File: config.mk
export PLATFORM = asap7
export DESIGN_NAME = calc_alu_seq_flat
export DESIGN_NICKNAME = d
export VERILOG_FILES = /design/src/rtl/calc_alu_if.sv /design/src/rtl/calc_alu_seq.sv /design/src/flat_wrapper.sv
export SDC_FILE = /design/constraint.sdc
export NUM_CORES = 1
export LEC_CHECK = 0
export BUFFER_PORTS_ARGS = -buffer_cell BUFx3_ASAP7_75t_R
export CAP_MARGIN = 10
export CELL_PAD_IN_SITES_DETAIL_PLACEMENT = 0
export CELL_PAD_IN_SITES_GLOBAL_PLACEMENT = 1
export CORE_UTILIZATION = 45
export CORNER = TC
export CTS_CLUSTER_SIZE = 12
export DETAILED_ROUTE_END_ITERATION = 8
export PLACE_DENSITY = 0.88
export SYNTH_ARGS = -nofsm -noshare
export SYNTH_HDL_FRONTEND = slang
export SYNTH_SLANG_ARGS = --single-unit
File: constraint.sdc
# times in ps, capacitances in fF
create_clock -name clk -period 395 [get_ports clk]
set_input_delay 0 -clock clk [delete_from_list [all_inputs] [get_ports clk]]
set_output_delay 0 -clock clk [all_outputs]
set_load 0.5 [all_outputs]
File: src/rtl/calc_alu_if.sv
// Operand/result bundle between the operand stage, the ALU and the display stage.
// Launch: a rising edge on start captures the operands; done pulses once when results are ready.
interface calc_alu_if #(
  parameter int WIDTH = 4
) ();
  logic                 start;
  logic [WIDTH-1:0]     first_nr;
  logic [WIDTH-1:0]     second_nr;
  logic [3:0]           operation;
  logic [2*WIDTH-1:0]   result;
  logic [WIDTH-1:0]     remainder;
  logic                 busy;
  logic                 done;
  logic                 err;

  modport master (
    output start, first_nr, second_nr, operation,
    input  result, remainder, busy, done, err
  );

  modport slave (
    input  start, first_nr, second_nr, operation,
    output result, remainder, busy, done, err
  );
endinterface

File: src/rtl/calc_alu_seq.sv
// Sequential signed ALU: single-cycle add/sub, iterative shift-add multiply and
// restoring divide on operand magnitudes, with the sign applied in a final step.
module calc_alu_seq #(
  parameter int         WIDTH  = 4,
  parameter logic [3:0] OP_ADD = 4'hA,
  parameter logic [3:0] OP_SUB = 4'hB,
  parameter logic [3:0] OP_MUL = 4'hC,
  parameter logic [3:0] OP_DIV = 4'hD
) (
  input  logic         clk,
  input  logic         rst,
  calc_alu_if.slave    alu_bus,
  output logic [2:0]   state_o
);
  localparam int RW = 2 * WIDTH;
  localparam int CW = (WIDTH > 1) ? $clog2(WIDTH) : 1;

  typedef enum logic [2:0] {S_IDLE, S_EXEC, S_ITER, S_SIGN, S_DONE} state_t;

  state_t           state_q;
  logic             start_prev_q;
  logic [3:0]       op_q;
  logic [WIDTH-1:0] a_q, b_q;
  logic [RW-1:0]    mcand_q, acc_q;
  logic [WIDTH:0]   mplier_q, divisor_q, rem_q;
  logic [WIDTH-1:0] quo_q;
  logic [CW-1:0]    cnt_q;
  logic [RW-1:0]    result_q;
  logic [WIDTH-1:0] remainder_q;
  logic             busy_q, done_q, err_q;

  function automatic logic [WIDTH:0] magnitude(input logic [WIDTH-1:0] v);
    logic [WIDTH:0] x;
    x = {v[WIDTH-1], v};
    return v[WIDTH-1] ? -x : x;
  endfunction

  logic             launch;
  logic [WIDTH:0]   mag_a, mag_b, rem_sh;
  logic             rem_ge;
  logic             sign_q;
  logic [RW-1:0]    quo_ext;

  // Edge detect runs in every state, so a level held through busy never relaunches.
  assign launch  = (state_q == S_IDLE) && alu_bus.start && !start_prev_q;
  assign mag_a   = magnitude(alu_bus.first_nr);
  assign mag_b   = magnitude(alu_bus.second_nr);
  assign rem_sh  = {rem_q[WIDTH-1:0], quo_q[WIDTH-1]};
  assign rem_ge  = rem_sh >= divisor_q;
  assign sign_q  = a_q[WIDTH-1] ^ b_q[WIDTH-1];
  assign quo_ext = {{(RW-WIDTH){1'b0}}, quo_q};

  always_ff @(posedge clk or posedge rst) begin
    if (rst) begin
      state_q      <= S_IDLE;
      start_prev_q <= 1'b0;
      op_q         <= '0;
      a_q          <= '0;
      b_q          <= '0;
      mcand_q      <= '0;
      acc_q        <= '0;
      mplier_q     <= '0;
      divisor_q    <= '0;
      rem_q        <= '0;
      quo_q        <= '0;
      cnt_q        <= '0;
      result_q     <= '0;
      remainder_q  <= '0;
      busy_q       <= 1'b0;
      done_q       <= 1'b0;
      err_q        <= 1'b0;
    end else begin
      start_prev_q <= alu_bus.start;
      done_q       <= 1'b0;
      case (state_q)
        S_IDLE: begin
          if (launch) begin
            op_q      <= alu_bus.operation;
            a_q       <= alu_bus.first_nr;
            b_q       <= alu_bus.second_nr;
            mcand_q   <= {{(RW-WIDTH-1){1'b0}}, mag_a};
            mplier_q  <= mag_b;
            acc_q     <= '0;
            divisor_q <= mag_b;
            rem_q     <= '0;
            quo_q     <= mag_a[WIDTH-1:0];
            cnt_q     <= '0;
            busy_q    <= 1'b1;
            // Divide by zero is caught here and finishes through EXEC with err.
            if (alu_bus.operation == OP_MUL ||
                (alu_bus.operation == OP_DIV && alu_bus.second_nr != '0))
              state_q <= S_ITER;
            else
              state_q <= S_EXEC;
          end
        end
        S_EXEC: begin
          remainder_q <= '0;
          case (op_q)
            OP_ADD: begin
              result_q <= {{WIDTH{a_q[WIDTH-1]}}, a_q} + {{WIDTH{b_q[WIDTH-1]}}, b_q};
              err_q    <= 1'b0;
            end
            OP_SUB: begin
              result_q <= {{WIDTH{a_q[WIDTH-1]}}, a_q} - {{WIDTH{b_q[WIDTH-1]}}, b_q};
              err_q    <= 1'b0;
            end
            default: begin
              result_q <= '0;
              err_q    <= 1'b1;
            end
          endcase
          done_q  <= 1'b1;
          busy_q  <= 1'b0;
          state_q <= S_DONE;
        end
        S_ITER: begin
          if (op_q == OP_MUL) begin
            acc_q    <= acc_q + (mplier_q[0] ? mcand_q : '0);
            mcand_q  <= mcand_q << 1;
            mplier_q <= mplier_q >> 1;
          end else begin
            rem_q <= rem_ge ? (rem_sh - divisor_q) : rem_sh;
            quo_q <= {quo_q[WIDTH-2:0], rem_ge};
          end
          cnt_q <= cnt_q + CW'(1);
          if (cnt_q == CW'(WIDTH - 1)) state_q <= S_SIGN;
        end
        S_SIGN: begin
          if (op_q == OP_MUL) begin
            result_q    <= sign_q ? -acc_q : acc_q;
            remainder_q <= '0;
          end else begin
            result_q    <= sign_q ? -quo_ext : quo_ext;
            remainder_q <= WIDTH'(a_q[WIDTH-1] ? -rem_q : rem_q);
          end
          err_q   <= 1'b0;
          done_q  <= 1'b1;
          busy_q  <= 1'b0;
          state_q <= S_DONE;
        end
        S_DONE:  state_q <= S_IDLE;
        default: state_q <= S_IDLE;
      endcase
    end
  end

  assign alu_bus.result    = result_q;
  assign alu_bus.remainder = remainder_q;
  assign alu_bus.busy      = busy_q;
  assign alu_bus.done      = done_q;
  assign alu_bus.err       = err_q;
  assign state_o           = state_q;
endmodule

File: src/flat_wrapper.sv
// flat-port wrapper written by rule: the top's interface ports become plain ports
module calc_alu_seq_flat 
#(
  parameter int         WIDTH  = 4,
  parameter logic [3:0] OP_ADD = 4'hA,
  parameter logic [3:0] OP_SUB = 4'hB,
  parameter logic [3:0] OP_MUL = 4'hC,
  parameter logic [3:0] OP_DIV = 4'hD
)
  (clk, rst, state_o, alu_bus_start, alu_bus_first_nr, alu_bus_second_nr, alu_bus_operation, alu_bus_result, alu_bus_remainder, alu_bus_busy, alu_bus_done, alu_bus_err);
  calc_alu_if #(.WIDTH(WIDTH)) alu_bus_i ();
  input  logic clk;
  input  logic rst;
  output logic [2:0] state_o;
  input wire logic [$bits(alu_bus_i.start)-1:0] alu_bus_start;
  input wire logic [$bits(alu_bus_i.first_nr)-1:0] alu_bus_first_nr;
  input wire logic [$bits(alu_bus_i.second_nr)-1:0] alu_bus_second_nr;
  input wire logic [$bits(alu_bus_i.operation)-1:0] alu_bus_operation;
  output wire logic [$bits(alu_bus_i.result)-1:0] alu_bus_result;
  output wire logic [$bits(alu_bus_i.remainder)-1:0] alu_bus_remainder;
  output wire logic [$bits(alu_bus_i.busy)-1:0] alu_bus_busy;
  output wire logic [$bits(alu_bus_i.done)-1:0] alu_bus_done;
  output wire logic [$bits(alu_bus_i.err)-1:0] alu_bus_err;
  assign alu_bus_i.start = alu_bus_start;
  assign alu_bus_i.first_nr = alu_bus_first_nr;
  assign alu_bus_i.second_nr = alu_bus_second_nr;
  assign alu_bus_i.operation = alu_bus_operation;
  assign alu_bus_result = alu_bus_i.result;
  assign alu_bus_remainder = alu_bus_i.remainder;
  assign alu_bus_busy = alu_bus_i.busy;
  assign alu_bus_done = alu_bus_i.done;
  assign alu_bus_err = alu_bus_i.err;
  calc_alu_seq #(.WIDTH(WIDTH), .OP_ADD(OP_ADD), .OP_SUB(OP_SUB), .OP_MUL(OP_MUL), .OP_DIV(OP_DIV)) u_core (.clk(clk), .rst(rst), .alu_bus(alu_bus_i), .state_o(state_o));
endmodule
==> metrics.txt, run 1 <==
worst reg2reg path startpoint=u_core.op_q[2]$_DFFE_PP0P_; WL M4=around 110 um; H-Tree Depth=3; period utilisation layout=a little over nine tenths; clk sinks=64; setup TNS=0 ps; pwr dens=about 9000 nW/um2; Max Fclk=approximately 2600 MHz; count of final hold-check violations=0; dpl ws=15.4 ps; Core Area=between 100 and 150 um2; Syn Std Cell Area=60.0 um2; wire length per cell=1.80 um; die height=roughly 14 um; Ports=33; Post-Syn Area per Cell=~0.14 um2; area leader, netlist=DFFASRHQNx1; HP Class=in -> reg; maxcap violations=0; final net count=between 500 and 600; post-synth top area share=roughly two fifths; CP endpoint kind=flop; crit path launch=u_core.op_q[2]$_DFFE_PP0P_; Pre-Repair DR Iteration Count=4; drt total wl=~1200 um; share of layout cells above drive strength 1=37.4%; CTS tree=done; hold_sp=alu_bus_operation[1]; register area share after synthesis=between 40% and 50%; ys flop type=DFFASRHQNx1; post-cts sizing count=0; register-to-register setup slack=12 ps; run status=finished, final reports clean; peak supply drop=between 2 and 3 mV; worst stage delay on the critical path=between 60 and 70 ps; FP Rows=between 40 and 50; Post-Synthesis Cells=420; RSZ-0062 raised after global routing=false; Final Setup Violations=0; Min Clock Period, post-route=383 ps; Final HPWL DP=slightly below 900 um; Worst Path Required=441 ps; crit-path cells=INVx1 -> OR3x1 -> OA21x2 -> XOR2x2 -> FAx1 -> INVx1 -> FAx1 -> XNOR2x2 -> XNOR2x2 -> AO221x1 -> OA21x2; CTS Root Buffer Type=BUFx4; worst skew pair latency=approximately 63 ps; largest net degree at the start of global routing=between 40 and 50; Residual DRC=0; Leakage=53.1 nW; top layer in use=M5; Startpoint Class=flop; Worst EP arrival=approximately 430 ps; wl on M2=between 400 and 500 um; CP Class=reg -> reg; initial DRC count=122; post-CTS setup buffers=0; Initial Util=between 40% and 50%; first-pass GRT wire length=between 1500 and 2000 um; gpl congestion=about 0.54; slowest CP cell=DFFASRHQNx1; vias=~4300; Tot GR Track Use=approximately 8.3%; final setup skew=roughly 4.4 ps; YS warnings=1; Antenna Cells=0; Clock Path Buffers=2; final setup margin=12.4 ps; Die X=13.5 um; Worst-path clk slew=roughly 22 ps; vias per std cell=between 6 and 7; synth-to-layout area growth=19.9%; Fillers=just under 700; post-synth cell types=41; post-layout util=55.1%; die footprint=around 180 um2; worst-margin pin slew=186 ps; count of pins over their slew limit=0; DRT antenna net count=0; clock buffers created by TritonCTS=9; area occupied by multi-input gates=between 30 and 40 um2; register cell area after layout=roughly 24 um2; fraction of registers with async set/reset=100%; routed length on M3=between 500 and 600 um; register bit total from synthesis=64; port buffer count=32; synth top area cells=DFFASRHQNx1 (40%), XNOR2x2 (7.0%), OA21x2 (5.6%), AO21x1 (4.8%), INVx1 (4.3%); Rel. slew slack=a little over two fifths; worst-path fanout max=3; vias in the first global route=approximately 3900; total gr overflow=0
## flip-flops by register name (all words and copies together), names as in the netlist
| signal | count |
|---|---|
| u_core.acc_q | 8 |
| u_core.alu_bus.result | 8 |
| u_core.start_prev_q | 1 |
| u_core.op_q | 4 |
| u_core.a_q | 4 |
| u_core.cnt_q | 2 |
| u_core.b_q | 3 |
| u_core.mcand_q | 8 |
| u_core.divisor_q | 4 |
| u_core.quo_q | 4 |
| u_core.mplier_q | 4 |
| u_core.alu_bus.done | 1 |
| u_core.alu_bus.busy | 1 |
| u_core.alu_bus.remainder | 4 |
| u_core.state_o | 3 |
| u_core.alu_bus.err | 1 |
| u_core.rem_q | 4 |
## cell usage in the layout, fill, tap and decap left out, types with 2 or more instances in the layout
master,netlist,final
BUFx3,5,50
OR5x1,3,3
AOI21x1,9,9
MAJx2,3,3
OR2x2,18,18
NAND2x2,2,2
XNOR2x2,26,26
FAx1,7,7
AND3x1,12,12
AO31x2,2,2
XOR2x2,6,6
AND2x2,7,7
OA21x2,33,33
AO221x1,5,5
OA31x2,3,3
OAI21x1,11,11
AND4x1,2,2
OA211x2,5,5
OAI22x1,8,8
NOR2x1,16,16
INVx3,0,2
AO32x1,12,12
OA22x2,2,2
TIEHIx1,1,64
INVx1,59,58
BUFx4,0,9
NAND2x1,27,27
OR3x1,12,12
AO21x1,33,33
BUFx2,13,37
DFFASRHQNx1,64,64
OR4x1,2,2
## report_power, final
part           switching [mW]  internal, mW
registers              0.0303         0.195
clock network          0.0681        0.0691
logic                   0.122         0.144
total                   0.221         0.408
## cell families after synthesis
logic type               synth area share (%)
adder cells (fa/ha/maj)                  3.04
AND/OR/NAND/NOR                          16.1
other                                  0.0729
flip-flops                               40.5
XOR/XNOR                                 8.85
AO/OA/AOI/OAI                            24.1
buffers and inverters                    7.29
## worst paths after layout
check	endpoint	cells past startpoint
worst max-delay path	u_core.alu_bus.result[3]$_DFFE_PP0P_	11
worst min-delay path	u_core.op_q[1]$_DFFE_PP0P_	6
worst max register to register	u_core.alu_bus.result[3]$_DFFE_PP0P_	11
worst min register to register	u_core.mcand_q[7]$_DFFE_PP0P_	1
max in group asynchronous	u_core.b_q[2]$_DFFE_PP0P_	5
min in group asynchronous	u_core.mcand_q[7]$_DFFE_PP0P_	4
## worst max-delay path: cells and delay by family (launching register included)
kind | cells | cell delay, ps
flip-flops | 1 | 62
XOR/XNOR | 3 | 98
AO/OA/AOI/OAI | 3 | 72
AND/OR/NAND/NOR | 1 | 34
buffers and inverters | 2 | 40
adder cells (fa/ha/maj) | 2 | 59
## through the flow
| stage | cells | hold WS [ps] | area, um2 | total power [mW] |
|---|---|---|---|---|
| detailed placement | 596 | 5.71 | 67.8 | 0.489 |
| finish | 646 | 3.53 | 71.9 | 0.629 |
| global placement | 596 | 5.50 | 67.8 | 0.484 |
| global route | 646 | 0.207 | 71.9 | 0.652 |
| CTS | 646 | 0.366 | 71.9 | 0.632 |
| floorplan | 483 | -10.4 | 62.7 | 0.440 |
## cells in the mapped netlist, types with 7 or more instances
library cell / number
NOR2x1: 16
OAI22x1: 8
AO32x1: 12
NAND2x1: 27
BUFx2: 13
XNOR2x2: 26
AO21x1: 33
OA21x2: 33
OR3x1: 12
DFFASRHQNx1: 64
AOI21x1: 9
AND2x2: 7
OR2x2: 18
FAx1: 7
AND3x1: 12
INVx1: 59
OAI21x1: 11
## timing repair
item | 4_1_cts | 5_1_grt
hold buffers | 34 | 0
endpoints found under the setup margin | 0 | 1
endpoints found under the hold margin | 63 | 0
## metal layers
layer,track usage (%),up-vias
M1,-,1614
M2,19.0,2472
M3,16.6,231
M4,2.43,27
M5,2.68,0
M6,0,0
M7,0,-
## layout make-up
type | instances | area share, %
clock buffers | 14 | 2.11
clock inverters | 2 | 0.203
inverters | 59 | 3.61
multi-input cells | 275 | 43.5
flip-flops and latches | 64 | 33.7
well taps | 84 | 3.41
tie cells | 64 | 3.89
repair buffers | 84 | 9.53
No activity file was read; power rests on OpenSTA's default activity.
==> run 2: changes to the inputs <==
--- a/config.mk
+++ b/config.mk
@@ -5,15 +5,17 @@
 export SDC_FILE = /design/constraint.sdc
 export NUM_CORES = 1
 export LEC_CHECK = 0
+export ABC_AREA = 1
 export BUFFER_PORTS_ARGS = -buffer_cell BUFx3_ASAP7_75t_R
 export CAP_MARGIN = 10
 export CELL_PAD_IN_SITES_DETAIL_PLACEMENT = 0
 export CELL_PAD_IN_SITES_GLOBAL_PLACEMENT = 1
-export CORE_UTILIZATION = 45
+export CORE_UTILIZATION = 44
 export CORNER = TC
 export CTS_CLUSTER_SIZE = 12
 export DETAILED_ROUTE_END_ITERATION = 8
-export PLACE_DENSITY = 0.88
+export GPL_ROUTABILITY_DRIVEN = 1
+export PLACE_DENSITY = 0.87
 export SYNTH_ARGS = -nofsm -noshare
 export SYNTH_HDL_FRONTEND = slang
 export SYNTH_SLANG_ARGS = --single-unit
==> metrics.txt, run 2 <==
Clock Path Buffers=2 (unchanged); synth-to-layout area growth=20.6% (was 19.9%); maxcap violations=0 (unchanged); worst skew pair latency=63 ps (about the same); Worst-path clk slew=22 ps (about the same); CTS Root Buffer Type=BUFx4 (unchanged); worst-path fanout max=4 (was 3); run status=finished, final reports clean (unchanged); first-pass GRT wire length=1880 um (was 1920 um); Pre-Repair DR Iteration Count=3 (was 4); post-synthesis adder-cell area fraction=2.36% (was 3.04%); initial DRC count=119 (was 122); worst-margin pin slew=163 ps (was 186 ps); Post-Syn Area per Cell=0.133 um2 (was 0.143 um2); Leakage=51.6 nW (was 53.1 nW); dpl ws=30.7 ps (was 15.4 ps); dpl cell area=68.0 um2 (was 67.8 um2); gpl congestion=0.555 (was 0.541); Startpoint Class=flop (unchanged); register area share after synthesis=40.1% (was 40.5%); Commonest cells post-synth=INVx1 (88), DFFASRHQNx1 (64), AO21x1 (48) (was DFFASRHQNx1 (64), INVx1 (59), AO21x1 (33), OA21x2 (33), NAND2x1 (27)); HP Class=in -> reg (unchanged); vias per std cell=6.24 (was 6.72); commonest non-fill, non-tap cell in the layout=INVx1; final instance area=72.9 um2 (was 71.9 um2); share of layout cells above drive strength 1=27.9% (was 37.4%); Worst EP arrival=414 ps (was 428 ps); final setup skew=4.80 ps (was 4.41 ps); Post-Synthesis Cells=456 (was 420); post-synth cell types=39 (was 41); largest family of logic cells by synthesized area=compound AO/OA/AOI/OAI gates (unchanged); post-synth top area share=40.1% (was 40.5%); drt total wl=1140 um (was 1160 um); YS warnings=1 (unchanged); hold slack=2.57 ps (was 3.53 ps); Tot GR Track Use=7.69% (was 8.30%); pwr dens=13600 nW/um2 (was 8750 nW/um2); CTS tree=done (unchanged); placed cells=631 (was 596); vias in the first global route=3911 (was 3936); Ports=33 (unchanged); Antenna Cells=0 (unchanged); port buffer count=32 (unchanged); die height=13.7 um (was 13.5 um); Core Area=135 um2 (was 130 um2); RSZ-0062 raised after global routing=false (unchanged); total gr overflow=0 (unchanged); register bit total from synthesis=64 (unchanged); Syn Std Cell Area=60.5 um2 (was 60.0 um2); Initial Util=44.7% (was 46.0%); count of final hold-check violations=0 (unchanged); Final HPWL DP=893 um (was 871 um); Final Setup Violations=0 (unchanged); vias=4294 (was 4344); Non-Filler Instances=688 (was 646); setup TNS=0 ps (unchanged); Design Power=0.995 mW (was 0.629 mW); Rel. slew slack=49.0% (was 41.8%); Residual DRC=0 (unchanged); Worst Path Required=441 ps (about the same); CTS Hold Buffers Added=38 (was 34); post-layout util=53.9% (was 55.1%); peak supply drop=4.30 mV (was 2.55 mV); largest net degree at the start of global routing=39 (was 42); synth top area cells=DFFASRHQNx1 (40%), AO21x1 (6.9%), INVx1 (6.4%), NOR2x1 (4.8%), AOI21x1 (4.2%) (was DFFASRHQNx1 (40%), XNOR2x2 (7.0%), OA21x2 (5.6%), AO21x1 (4.8%), INVx1 (4.3%)); FP Rows=43 (was 42); clock buffers created by TritonCTS=9 (unchanged); CP endpoint kind=flop (unchanged); Die X=13.7 um (was 13.5 um); fraction of registers with async set/reset=100% (unchanged); die footprint=188 um2 (was 183 um2); Compound-Gate Fraction of Synth Area=24.5% (was 24.1%); post-CTS setup buffers=0 (unchanged); Fillers=688 (was 687); ys flop type=DFFASRHQNx1 (unchanged); XOR/XNOR Fraction of Synth Area=5.04% (was 8.85%); H-Tree Depth=3 (unchanged); final setup margin=26.9 ps (was 12.4 ps); area leader, netlist=DFFASRHQNx1 (unchanged); area share of and/or/nand/nor cells after synthesis=18.8% (was 16.1%); final net count=619 (was 579); post-cts sizing count=0 (unchanged); DRT antenna net count=0 (unchanged); count of pins over their slew limit=0 (unchanged); CP Class=reg -> reg (unchanged); period utilisation layout=93.2% (was 96.9%); Max Fclk=2720 MHz (was 2610 MHz); Min Clock Period, post-route=368 ps (was 383 ps); commonest cells after routing, fill and taps aside=INVx1 (87), DFFASRHQNx1 (64), TIEHIx1 (64), AO21x1 (48), BUFx2 (41) (was DFFASRHQNx1 (64), TIEHIx1 (64), INVx1 (58), BUFx3 (50), BUFx2 (37)); clk sinks=64 (unchanged); top-count cell post-synth=INVx1 (was DFFASRHQNx1); wire length per cell=1.65 um (was 1.80 um)
-- run 2: logic make-up (layout without fill, tap and decap cells) --
group | count (synthesis) | after routing
and+or+nand+nor | 118 | 118
adders and majority gates | 7 | 7
other | 1 | 64
AOI/OAI and AO/OA | 137 | 137
xor gates and xnor gates | 19 | 19
buffers and inverters | 110 | 193
DFF | 64 | 64
-- run 2: final timing paths --
path / to / slack [ps] / depth (start not counted) / startpoint
min in group asynchronous: u_core.acc_q[7]$_DFFE_PP0P_ / 4 / 4 / rst
min: u_core.op_q[1]$_DFFE_PP0P_ / 3 / 5 / alu_bus_operation[1]
max in group asynchronous: u_core.cnt_q[0]$_DFFE_PP0P_ / 274 / 5 / rst
min reg2reg: u_core.alu_bus.result[1]$_DFFE_PP0P_ / 58 / 1 / u_core.alu_bus.result[1]$_DFFE_PP0P_
max: u_core.alu_bus.result[2]$_DFFE_PP0P_ / 27 / 11 / u_core.op_q[2]$_DFFE_PP0P_
max reg2reg: u_core.alu_bus.result[2]$_DFFE_PP0P_ / 27 / 11 / u_core.op_q[2]$_DFFE_PP0P_
-- run 2: cell type report --
class	instances	area [um2]	area share (%)
Multi-Input combinational cell	281	30.7	42.1
Clock inverter	3	0.262	0.360
Inverter	99	4.56	6.26
Sequential cell	64	24.3	33.3
Tap cell	86	2.51	3.44
Tie cell	64	2.80	3.84
Clock buffer	13	1.65	2.26
Timing Repair Buffer	78	6.23	8.53
-- run 2: report_power, final --
part	switching, mW	leakage [nW]	internal, mW
registers	0.0490	10.2	0.244
logic	0.313	39.0	0.237
clock network	0.0715	2.40	0.0803
total	0.433	51.6	0.561
-- run 2: metal layers --
| metal | wire [um] | global-route usage (%) | part of all wire, % | up-vias |
|---|---|---|---|---|
| M2 | 457 | 18.7 | 40 | 2375 |
| M3 | 562 | 14.8 | 49 | 207 |
| M7 | 0 | 0 | 0 | - |
| M1 | - | - | - | 1689 |
| M6 | 0 | 0 | 0 | 0 |
| M5 | 21 | 2.00 | 1.8 | 0 |
| M4 | 96 | 2.23 | 8.4 | 23 |
-- run 2: worst max-delay path: stages, from the launching register on --
cell and delay (ps):
DFFASRHQNx1 71, INVx2 17, NOR2x2 21, NAND2x2 17, NAND2x1 15, XNOR2x2 40, FAx1 31, INVx1 28
FAx1 56, INVx1 13, AND3x1 25, OR3x1 16
==> run 3: changes to the inputs <==
==> constraint.sdc (replaced) <==
# times in ps, capacitances in fF
create_clock -name clk -period 395 [get_ports clk]
set_input_delay 39.5 -clock clk [delete_from_list [all_inputs] [get_ports clk]]
set_output_delay 39.5 -clock clk [all_outputs]
set_load 0.5 [all_outputs]
==> metrics.txt, run 3 (synthesized netlist as in run 2, its figures left out) <==
Pre-Repair DR Iteration Count=3 (unchanged); Switching Share=44.5% (was 43.6%); Leakage=48.5 nW (was 51.6 nW); total gr overflow=0 (unchanged); port buffer count=32 (unchanged); largest net degree at the start of global routing=39 (unchanged); FP Rows=43 (unchanged); Rel. slew slack=47.4% (was 49.0%); worst-path fanout max=4 (unchanged); Ports=33 (unchanged); Clock Path Buffers=2 (unchanged); count of pins over their slew limit=0 (unchanged); CP Class=reg -> reg (unchanged); R2R depth=11 (unchanged); die height=13.7 um (unchanged); Worst Path Required=441 ps (about the same); count of final hold-check violations=0 (unchanged); final instance area=69.9 um2 (was 72.9 um2); RSZ-0062 raised after global routing=false (unchanged); Worst-path clk slew=23 ps (was 22 ps); vias in the first global route=3940 (was 3911); clk sinks=64 (unchanged); slowest CP cell=DFFASRHQNx1 (unchanged); initial DRC count=84 (was 119); Min Clock Period, post-route=372 ps (was 368 ps); drt total wl=1100 um (was 1140 um); Die X=13.7 um (unchanged); wire length per cell=1.70 um (was 1.65 um); Initial Util=44.7% (unchanged); maxcap violations=0 (unchanged); register cell area after layout=24.3 um2 (unchanged); post-layout util=51.6% (was 53.9%); final net count=581 (was 619); setup TNS=0 ps (unchanged); Final HPWL DP=881 um (was 893 um); clock share of power=14.2% (was 15.3%); Switch Pwr=0.432 mW (was 0.433 mW); pwr dens=13900 nW/um2 (was 13600 nW/um2); Comb power frac=55.3% (was 55.2%); Max Fclk=2690 MHz (was 2720 MHz); Internal=0.537 mW (was 0.561 mW); CTS Root Buffer Type=BUFx4 (unchanged); H-Tree Depth=3 (unchanged); final setup skew=5.08 ps (was 4.80 ps); worst skew pair latency=63 ps (about the same); WL M4=74 um (was 96 um); gpl congestion=0.542 (was 0.555); dpl cell area=68.0 um2 (about the same); register-to-register setup slack=23 ps (was 27 ps); run status=finished, final reports clean (unchanged); Worst EP arrival=418 ps (was 414 ps); HP Class=in -> reg (unchanged); routed length on M3=528 um (was 562 um); first-pass GRT wire length=1870 um (was 1880 um); Antenna Cells=0 (unchanged); Flop pwr share=30.5% (was 29.5%); Core Area=135 um2 (unchanged); CTS tree=done (unchanged); synth-to-layout area growth=15.6% (was 20.6%); worst stage delay on the critical path=72 ps (was 71 ps); hold_sp=alu_bus_operation[1] (unchanged); period utilisation layout=94.2% (was 93.2%); commonest cells after routing, fill and taps aside=INVx1 (87), DFFASRHQNx1 (64), TIEHIx1 (64), AO21x1 (48), BUFx3 (35) (was INVx1 (87), DFFASRHQNx1 (64), TIEHIx1 (64), AO21x1 (48), BUFx2 (41)); Residual DRC=0 (unchanged); DRT antenna net count=0 (unchanged); Worst Hold Depth=3 (was 5); Final Setup Violations=0 (unchanged); worst reg2reg path endpoint=u_core.alu_bus.result[2]$_DFFE_PP0P_ (unchanged); vias per std cell=6.40 (was 6.24); commonest non-fill, non-tap cell in the layout=INVx1 (unchanged); CP endpoint kind=flop (unchanged); vias=4154 (was 4294); area occupied by multi-input gates=30.7 um2 (unchanged); Startpoint Class=flop (unchanged); Fillers=694 (was 688); share of layout cells above drive strength 1=22.9% (was 27.9%); crit-path cells=INVx2 -> NOR2x2 -> NAND2x2 -> NAND2x1 -> XNOR2x2 -> FAx1 -> INVx1 -> FAx1 -> INVx1 -> AND3x1 -> OR3x1 (unchanged); clock buffers created by TritonCTS=9 (unchanged); wl on M2=474 um (was 457 um); hold worst-path end=u_core.state_o[1]$_DFFE_PP0P_ (was u_core.op_q[1]$_DFFE_PP0P_); post-CTS setup buffers=0 (unchanged); die footprint=188 um2 (unchanged); worst-margin pin slew=168 ps (was 163 ps); worst reg2reg path startpoint=u_core.op_q[2]$_DFFE_PP0P_ (unchanged); Tot GR Track Use=7.59% (was 7.69%); crit path launch=u_core.op_q[2]$_DFFE_PP0P_ (unchanged); peak supply drop=4.86 mV (was 4.30 mV)
-- run 3: changes by cell type in the layout (fill, tap and decap cells not counted), sizes merged --
cell / change
BUF: -40
INV: +1
-- run 3: worst max path at each step --
stage | depth (start not counted) | end
final | 11 | u_core.alu_bus.result[2]$_DFFE_PP0P_
after global routing | 11 | u_core.alu_bus.result[2]$_DFFE_PP0P_
after CTS | 11 | u_core.alu_bus.result[2]$_DFFE_PP0P_
after detailed placement | 11 | u_core.alu_bus.result[2]$_DFFE_PP0P_
after global placement | 11 | u_core.alu_bus.result[2]$_DFFE_PP0P_
after floorplan | 11 | u_core.alu_bus.result[2]$_DFFE_PP0P_
-- run 3: routing by layer --
layer  vias up  part of all wire, %  global-route usage [%]
M1        1612                    -                       -
M2        2329                   43                    18.5
M3         194                   48                    14.6
M4          19                  6.7                    1.64
M5           0                  2.3                    2.48
M6           0                    0                       0
M7           -                    0                       0
-- run 3: cell type report --
class | count | area share (%)
clock buffers | 11 | 1.86
clock inverters | 4 | 0.479
inverters | 99 | 6.52
multi-input cells | 281 | 43.9
flip-flops and latches | 64 | 34.7
well taps | 86 | 3.59
tie cells | 64 | 4.00
repair buffers | 40 | 5.00
-- run 3: what timing repair did --
| action | CTS | global route |
|---|---|---|
| hold buffers | 3 | 1 |
| endpoints found under the hold margin | 2 | 2 |
| gates resized for setup | 0 | 0 |
-- run 3: power groups by stage --
stage | registers, mW | clock network [mW] | logic (mW)
floorplan | 0.292 | 0 | 0.465
finish | 0.295 | 0.138 | 0.536
detailed placement | 0.301 | 0 | 0.535
global route | 0.300 | 0.145 | 0.567
global placement | 0.299 | 0 | 0.528
CTS | 0.296 | 0.139 | 0.537
-- run 3: stage by stage --
step	hold slack (ps)	cells	setup slack, ps	power, mW
global placement	44.4	630	38.1	0.827
floorplan	29.1	519	47.1	0.757
global route	2.70	649	7.36	1.01
detailed placement	44.7	630	31.4	0.836
finish	4.67	649	22.8	0.969
CTS	0.0563	648	25.9	0.971
-- run 3: critical path, delay by kind of cell (launching register included) --
kind,cells,cell delay (ps)
and+or+nand+nor,5,92
adders and majority gates,2,90
DFF,1,72
xor gates and xnor gates,1,40
buffers and inverters,3,59
